--- config.mk ---
export PLATFORM = ihp-sg13g2
export DESIGN_NAME = l2_port_arbiter
export DESIGN_NICKNAME = d
export VERILOG_FILES = /design/src/rtl/l2_port_arbiter.sv
export SDC_FILE = /design/constraint.sdc
export NUM_CORES = 1
export LEC_CHECK = 0
export ABC_AREA = 0
export BUFFER_PORTS_ARGS = -buffer_cell sg13g2_buf_2
export CELL_PAD_IN_SITES_DETAIL_PLACEMENT = 0
export CELL_PAD_IN_SITES_GLOBAL_PLACEMENT = 1
export CORE_MARGIN = 20
export CORE_UTILIZATION = 44
export DETAILED_ROUTE_END_ITERATION = 16
export HOLD_SLACK_MARGIN = 0.08
export PLACE_DENSITY = 0.86
export SETUP_SLACK_MARGIN = 0.3
export SLEW_MARGIN = 20
export SYNTH_ARGS = -nofsm -noshare
export SYNTH_HDL_FRONTEND = slang
export SYNTH_SLANG_ARGS = --single-unit
--- constraint.sdc ---
create_clock -name clk -period 11.95 [get_ports clk]
set_input_delay 1.195 -clock clk [delete_from_list [all_inputs] [get_ports clk]]
set_output_delay 1.195 -clock clk [all_outputs]
set_load 0.01 [all_outputs]
--- src/rtl/l2_port_arbiter.sv ---
// Shares the single L2 port between the I-cache and D-cache refill/write paths.
// Grants one requester at a time (round-robin on ties) and runs the L2 req/ack handshake.
module l2_port_arbiter #(
    parameter int unsigned ADDR_W  = 32,
    parameter int unsigned WORD_W  = 32,
    parameter int unsigned BLOCK_W = 128,
    parameter int unsigned TIMEOUT = 255
) (
    input  logic               clk,
    input  logic               rst,
    input  logic               i_req,
    input  logic [ADDR_W-1:0]  i_addr,
    output logic               i_stall,
    output logic               i_valid,
    output logic [BLOCK_W-1:0] i_block,
    input  logic               d_req,
    input  logic               d_we,
    input  logic [ADDR_W-1:0]  d_addr,
    input  logic [WORD_W-1:0]  d_wdata,
    output logic               d_stall,
    output logic               d_valid,
    output logic [BLOCK_W-1:0] d_block,
    output logic               l2_req,
    output logic               l2_we,
    output logic [ADDR_W-1:0]  l2_addr,
    output logic [WORD_W-1:0]  l2_wdata,
    input  logic               l2_ack,
    input  logic [BLOCK_W-1:0] l2_rdata,
    output logic               err
);

    localparam int unsigned CNT_W = $clog2(TIMEOUT + 1);

    typedef enum logic [1:0] {IDLE, BUSY_I, BUSY_D, DONE} state_t;

    localparam logic GRANT_I = 1'b0;
    localparam logic GRANT_D = 1'b1;

    state_t             state, state_nxt;
    logic               last_grant, last_grant_nxt;
    logic [CNT_W-1:0]   cnt, cnt_nxt;
    logic               l2_req_nxt, l2_we_nxt, err_nxt;
    logic [ADDR_W-1:0]  l2_addr_nxt;
    logic [WORD_W-1:0]  l2_wdata_nxt;
    logic               i_valid_nxt, d_valid_nxt;
    logic [BLOCK_W-1:0] i_block_nxt, d_block_nxt;
    logic               grant_d, grant_i;

    // Stall holds each pipeline until its completion pulse
    assign i_stall = i_req & ~i_valid;
    assign d_stall = d_req & ~d_valid;

    always_ff @(posedge clk or posedge rst) begin
        if (rst) begin
            state      <= IDLE;
            last_grant <= GRANT_I;
            cnt        <= '0;
            l2_req     <= 1'b0;
            l2_we      <= 1'b0;
            l2_addr    <= '0;
            l2_wdata   <= '0;
            i_valid    <= 1'b0;
            d_valid    <= 1'b0;
            i_block    <= '0;
            d_block    <= '0;
            err        <= 1'b0;
        end else begin
            state      <= state_nxt;
            last_grant <= last_grant_nxt;
            cnt        <= cnt_nxt;
            l2_req     <= l2_req_nxt;
            l2_we      <= l2_we_nxt;
            l2_addr    <= l2_addr_nxt;
            l2_wdata   <= l2_wdata_nxt;
            i_valid    <= i_valid_nxt;
            d_valid    <= d_valid_nxt;
            i_block    <= i_block_nxt;
            d_block    <= d_block_nxt;
            err        <= err_nxt;
        end
    end

    // D wins a tie only when I was granted last
    assign grant_d = d_req & (~i_req | (last_grant == GRANT_I));
    assign grant_i = i_req & ~grant_d;

    always_comb begin
        state_nxt      = state;
        last_grant_nxt = last_grant;
        cnt_nxt        = cnt;
        l2_req_nxt     = l2_req;
        l2_we_nxt      = l2_we;
        l2_addr_nxt    = l2_addr;
        l2_wdata_nxt   = l2_wdata;
        i_valid_nxt    = 1'b0;
        d_valid_nxt    = 1'b0;
        i_block_nxt    = i_block;
        d_block_nxt    = d_block;
        err_nxt        = err;

        case (state)
            IDLE: begin
                if (grant_d) begin
                    state_nxt      = BUSY_D;
                    last_grant_nxt = GRANT_D;
                    cnt_nxt        = '0;
                    l2_req_nxt     = 1'b1;
                    l2_we_nxt      = d_we;
                    l2_addr_nxt    = d_addr;
                    l2_wdata_nxt   = d_wdata;
                end else if (grant_i) begin
                    state_nxt      = BUSY_I;
                    last_grant_nxt = GRANT_I;
                    cnt_nxt        = '0;
                    l2_req_nxt     = 1'b1;
                    l2_we_nxt      = 1'b0;
                    l2_addr_nxt    = i_addr;
                    l2_wdata_nxt   = '0;
                end
            end
            BUSY_I, BUSY_D: begin
                if (l2_ack) begin
                    state_nxt  = DONE;
                    l2_req_nxt = 1'b0;
                    if (state == BUSY_I) begin
                        i_valid_nxt = 1'b1;
                        i_block_nxt = l2_rdata;
                    end else begin
                        d_valid_nxt = 1'b1;
                        if (!l2_we) d_block_nxt = l2_rdata;
                    end
                end else begin
                    // Saturating wait counter; err is sticky, request stays up
                    if (cnt != CNT_W'(TIMEOUT)) cnt_nxt = cnt + CNT_W'(1);
                    if (cnt_nxt == CNT_W'(TIMEOUT)) err_nxt = 1'b1;
                end
            end
            DONE: begin
                state_nxt = IDLE;
            end
            default: begin
                state_nxt = IDLE;
            end
        endcase
    end

endmodule

==> metrics.yaml, run 1 <==
placement:
  gp_congestion: 0.618
  port_buffers: 556
  hpwl_um: 49100
  dp_worst_setup_slack_ns: 8.62
synthesis:
  yosysTopAreaCell: "dfrbpq_1"
  synth_nets: 1097
  postSynthCellCount: 867
  synthTopCellsByArea: "dfrbpq_1, mux2_1, buf_8"
  ys_seq_area_share_pct: 67.7
  avgSynthCellArea_um2: 28.0
  synthesis.area_um2: 24300
  synth_cell_type_count: 25
  ys_ff_latch: 336
  synth_top_area_share_pct: 67.7
  synthFlopType: "dfrbpq_1"
  ys.warnings.count: 1
worst_setup_path:
  crit_family: "buffers and inverters"
  critPathRequiredTime_ns: 12.10
  path_buf_inv: 10
  max_stage_delay_ns: 0.27
  critPathKind: "in2async"
  path_cells: "buf_2 > inv_1 > buf_1 > buf_1 > buf_1 > buf_1 > buf_1 > buf_1 > buf_1 > buf_1"
  crit_slowest_cell: "buf_1"
  critPathCaptureType: "async pin"
  start_kind: "input pin"
  crit_fanout: 8
  arrival_ns: 3.14
  crit_top_cell: "buf_1"
layout:
  nFillCells: 2623
  diodes: 0
  drive_gt1_share_pct: 40.0
  multi_input_area_um2: 6870
  seq_area_um2: 16500
  area_growth_syn_to_layout_pct: 30.7
  layout_commonest_cell: "buf_2"
  mostFrequentLayoutCells: "buf_2, dfrbpq_1, mux2_1"
  fin_nets: 1767
power_and_ir_drop:
  power_leakage_nw: 1670
  vdd.ir_drop.worst_mv: 1.62
  power_density_nw_per_um2: 145
route:
  drt-metal2-wl_um: 31600
  metal4_length_um: 1250
  drt-pass1-iter-count: 5
  avgRoutedWirePerCell_um: 38.6
  drt_iter0_drc: 341
  avgViaCountPerCell: 5.87
  wl_metal3_um: 26700
  antenna_left: 0
  drc: 0
  finalWirelength_um: 59500
  vias: 9053
clock_tree:
  cts.sinks: 336
  clk_pin_slew_ns: 0.03
  cts_root_buf: "buf_8"
  ctsHoldBuffers: 0
  clk_latency_ns: 0.32
  cts_resized: 0
  cts_tree: "done"
  clockBufferDepth: 3
  htree_levels: 3
  numCtsBuffers: 51
  cts_setup_buffers: 0
timing:
  setup_violations: 0
  rsz0062_at_grt: "false"
  setup_ws_ns: 8.96
  period_needed_ns: 2.99
  worst_clock_skew_ns: 0.00885
  slew_viol_final: 0
  worstMarginPinSlew_ns: 0.485
  whs_ns: 0.283
  drv_fanout: 0
  finalHoldViolCount: 0
  clock.fmax_ghz: 0.334
  relSlewSlack_pct: 80.7
  tns_ns: 0
  post-route-period-util_pct: 25.0
floorplanning:
  fp.dieArea_um2: 75700
  core_um2: 54100
  nWellTaps: 0
  io_pins: 557
  rows: 61
  die_w_um: 275
  start_util_pct: 44.9
  die_h_um: 275
min_path:
  hp-class: "reg2reg"
global_routing:
  antenna_found_initial: 0
  grt_usage_pct: 9.84
  grt_max_degree: 9
  grt_pass1_vias: 10024
  grt_pass1_wl_um: 83700
  grt_overflow: 0
flow_run:
  cap_viol_max_count: 0
run_status:
  status: "finished, final reports clean"
==> final timing paths <==
kind | cells past startpoint | endpoint | slack (ns) | startpoint
setup / recovery | 10 | i_block[103]$_DFFE_PP0P_ | 8.96 | rst
hold / removal | 2 | l2_wdata[9]$_DFFE_PP0P_ | 0.28 | l2_wdata[9]$_DFFE_PP0P_
setup reg to reg | 8 | d_block[34]$_DFFE_PP0P_ | 9.81 | state[1]$_DFFE_PP0P_
hold reg to reg | 2 | l2_wdata[9]$_DFFE_PP0P_ | 0.28 | l2_wdata[9]$_DFFE_PP0P_
max in group clk | 9 | d_block[34]$_DFFE_PP0P_ | 9.13 | l2_ack
min in group asynchronous | 2 | d_block[1]$_DFFE_PP0P_ | 1.16 | rst
==> registers in the layout, summed over array words and instances, names as in the netlist <==
signal / flops
d_block: 128
i_block: 128
l2_addr: 32
l2_wdata: 32
cnt: 8
state: 2
d_valid: 1
err: 1
i_valid: 1
l2_req: 1
l2_we: 1
last_grant: 1
==> cell usage after synthesis (2+ instances only) <==
library cell,instances
a21oi_1,10
and4_1,2
buf_2,21
buf_4,8
buf_8,19
dfrbpq_1,336
inv_1,41
mux2_1,320
nand2_1,39
nand2b_1,2
nand3_1,2
nand3b_1,2
nor2_1,8
nor2b_1,3
nor3_1,5
nor3_2,2
o21ai_1,38
or2_1,2
==> metal layers <==
layer	global-route usage (%)	share of wire, %
Metal5	0	0
Metal4	0.282	2.1
Metal3	15.8	45
Metal2	24.2	53
==> power breakdown <==
part           internal [W]  switching, W
Combinational      0.000648      0.000544
Clock              0.000635      0.000325
Sequential          0.00227      0.000189
Total               0.00355       0.00106
==> kinds of logic (layout without fill, tap and decap cells) <==
group                     after synthesis  in the layout  share of synthesized area, %
AOI/OAI and AO/OA                      49             49                          1.84
xor gates and xnor gates                1              1                        0.0597
buffers and inverters                  90            764                          4.05
DFF                                   336            336                          67.7
muxes                                 320            320                          23.9
and+or+nand+nor                        71             71                          2.46
==> layout make-up <==
cell class              count  share of cell area [%]
inverters                  41                   0.702
repair buffers            666                    18.4
flip-flops and latches    336                    51.8
multi-input cells         441                    21.6
clock buffers              57                    7.52
==> stage by stage <==
stage	instances	utilization [%]	total power, W	instance area (um2)
5_1_grt	1541	58.7	0.00477	31800
3_5_place_dp	1484	54.3	0.00367	29400
4_1_cts	1541	58.7	0.00463	31800
3_3_place_gp	1484	54.3	0.00364	29400
6_report	1541	58.7	0.00461	31800
2_1_floorplan	867	-	0.00310	24300
==> worst min-delay path, delay by kind of cell, from the launching register on <==
family          cells  cell delay (ns)
compound gates      1             0.04
flops               1             0.17
simple gates        1             0.04
Power figures use the tool's default switching activity.
==> run 2, diff against run 1 <==
--- a/config.mk
+++ b/config.mk
@@ -10,10 +10,10 @@
 export CELL_PAD_IN_SITES_DETAIL_PLACEMENT = 0
 export CELL_PAD_IN_SITES_GLOBAL_PLACEMENT = 1
 export CORE_MARGIN = 20
-export CORE_UTILIZATION = 44
+export CORE_UTILIZATION = 41
 export DETAILED_ROUTE_END_ITERATION = 16
 export HOLD_SLACK_MARGIN = 0.08
-export PLACE_DENSITY = 0.86
+export PLACE_DENSITY = 0.81
 export SETUP_SLACK_MARGIN = 0.3
 export SLEW_MARGIN = 20
 export SYNTH_ARGS = -nofsm -noshare
==> constraint.sdc (replaced) <==
create_clock -name clk -period 3.1 [get_ports clk]
set_input_delay 0.31 -clock clk [delete_from_list [all_inputs] [get_ports clk]]
set_output_delay 0.31 -clock clk [all_outputs]
set_load 0.01 [all_outputs]
==> metrics.yaml, run 2 (synthesis gave the netlist of run 1 again) <==
run_status:
  status: "finished, final reports clean"
clock_tree:
  clk_pin_slew_ns: 0.03  # about the same
  cts_root_buf: "buf_8"
  clk_latency_ns: 0.32  # about the same
  htree_levels: 3  # unchanged
  cts.sinks: 336  # unchanged
  cts_resized: 0  # unchanged
  numCtsBuffers: 51  # unchanged
  ctsHoldBuffers: 0  # unchanged
  clockBufferDepth: 3  # unchanged
  cts_tree: "done"
  cts_setup_buffers: 0  # unchanged
layout:
  mostFrequentLayoutCells: "buf_2, dfrbpq_1, mux2_1"
  diodes: 0  # unchanged
  instances_no_fill: 1548  # +0.45%
  layout_commonest_cell: "buf_2"
  drive_gt1_share_pct: 40.3  # +0.34 points
  fin_nets: 1774  # +0.40%
  area_growth_syn_to_layout_pct: 31.0
  nFillCells: 2978  # +14%
  final_area_um2: 31900  # +0.22%
  largest_registers: "d_block: 128 flops, i_block: 128 flops"
timing:
  setup_ws_ns: 1.30  # -7.66 ns
  drv_fanout: 0  # unchanged
  worst_clock_skew_ns: 0.0106  # +0.00174 ns
  tns_ns: 0  # unchanged
  worstMarginPinSlew_ns: 0.532  # +0.0473 ns
  setup_violations: 0  # unchanged
  slew_viol_final: 0  # unchanged
  period_needed_ns: 1.80
  finalHoldViolCount: 0  # unchanged
  rsz0062_at_grt: "false"
  relSlewSlack_pct: 78.8  # -1.9 points
  post-route-period-util_pct: 58.0
  clock.fmax_ghz: 0.556
worst_setup_path:
  arrival_ns: 1.99  # -1.15 ns
  critPathRequiredTime_ns: 3.29  # -8.81 ns
  critPathCaptureType: "register"
  r2r_slack_ns: 1.30  # -8.51 ns
  start_kind: "register"
  crit_fanout: 8  # unchanged
  timing.rr.end: "d_block[76]$_DFFE_PP0P_"
  reg2reg_depth: 6  # -2
  reg2reg_from: "state[1]$_DFFE_PP0P_"
  critPathKind: "reg2reg"
min_path:
  hp-class: "in2reg"
  min_path_cells: 3  # +1
  min_to: "l2_wdata[28]$_DFFE_PP0P_"
  hold_start: "d_wdata[28]"
route:
  wl_metal3_um: 26900  # +0.93%
  finalWirelength_um: 59100  # -0.59%
  routed.top_layer: "Metal4"
  drt-pass1-iter-count: 4  # -1
  vias: 9013  # -0.44%
  avgRoutedWirePerCell_um: 38.2  # -1.0%
  metal4_length_um: 950  # -24%
  drt_iter0_drc: 344  # +0.88%
  drc: 0  # unchanged
  antenna_left: 0  # unchanged
  drt-metal2-wl_um: 31300  # -0.94%
  avgViaCountPerCell: 5.82  # -0.89%
floorplanning:
  core_um2: 57800  # +6.9%
  rows: 63  # +3.3%
  start_util_pct: 42.0  # -2.9 points
  die_w_um: 284  # +3.1%
  nWellTaps: 0  # unchanged
  fp.dieArea_um2: 80400  # +6.2%
  io_pins: 557  # unchanged
  die_h_um: 284  # +3.1%
global_routing:
  antenna_found_initial: 0  # unchanged
  grt_usage_pct: 9.25  # -0.59 points
  grt_pass1_vias: 10167  # +1.4%
  grt_max_degree: 9  # unchanged
  grt_overflow: 0  # unchanged
  grt_pass1_wl_um: 83400  # -0.44%
placement:
  placed_area_um2: 29500  # +0.23%
  gp_congestion: 0.610  # -1.3%
  dp_worst_setup_slack_ns: 1.13  # -7.49 ns
  port_buffers: 556  # unchanged
  hpwl_um: 49000  # -0.18%
  dp.cells: 1491  # +0.47%
power_and_ir_drop:
  vdd.ir_drop.worst_mv: 5.20  # +220%
  finalPower_w: 0.0177  # +280%
  power_density_nw_per_um2: 557  # +280%
  power_leakage_nw: 1890  # +13%
flow_run:
  cap_viol_max_count: 0  # unchanged
-- run 2: report_power, final --
group,total [W],internal [W],switching [W]
Combinational,0.00458,0.00251,0.00207
Clock,0.00369,0.00245,0.00124
Sequential,0.00947,0.00874,0.000723
Total,0.0177,0.0137,0.00404
-- run 2: worst max-delay path by stage --
stage,from,endpoint,cells after the start
5_1_grt,state[1]$_DFFE_PP0P_,d_block[85]$_DFFE_PP0P_,6
3_5_place_dp,l2_ack,d_block[58]$_DFFE_PP0P_,7
6_report,state[1]$_DFFE_PP0P_,d_block[76]$_DFFE_PP0P_,6
2_1_floorplan,rst,cnt[0]$_DFFE_PP0P_,1
4_1_cts,state[0]$_DFFE_PP0P_,d_block[58]$_DFFE_PP0P_,6
3_3_place_gp,l2_ack,d_block[43]$_DFFE_PP0P_,7
-- run 2: worst max-delay path, stage by stage, from the launching register on --
cell	delay, ns
dfrbpq_1	0.23
nand3b_1	0.20
nor2_2	0.31
buf_2	0.22
buf_1	0.23
buf_1	0.26
mux2_1	0.22
-- run 2: cell type report --
cell class              instances  area [um2]  share of cell area [%]
inverters                      41         229                   0.718
clock buffers                  57        2390                    7.50
repair buffers                673        5910                    18.5
flip-flops and latches        336       16500                    51.7
multi-input cells             441        6870                    21.6
-- run 2: routing by layer --
| layer | GRT usage (%) | vias to the layer above |
|---|---|---|
| Metal3 | 15.0 | 82 |
| Metal2 | 22.5 | 4294 |
| Metal4 | 0.214 | 0 |
| Metal5 | 0 | - |
| Metal1 | - | 4637 |
-- run 2: metrics by stage --
stage,hold WS (ns),util (%)
2_1_floorplan,0.283,-
3_3_place_gp,0.273,50.9
3_5_place_dp,0.275,50.9
4_1_cts,0.125,55.1
5_1_grt,0.120,55.1
6_report,0.166,55.1
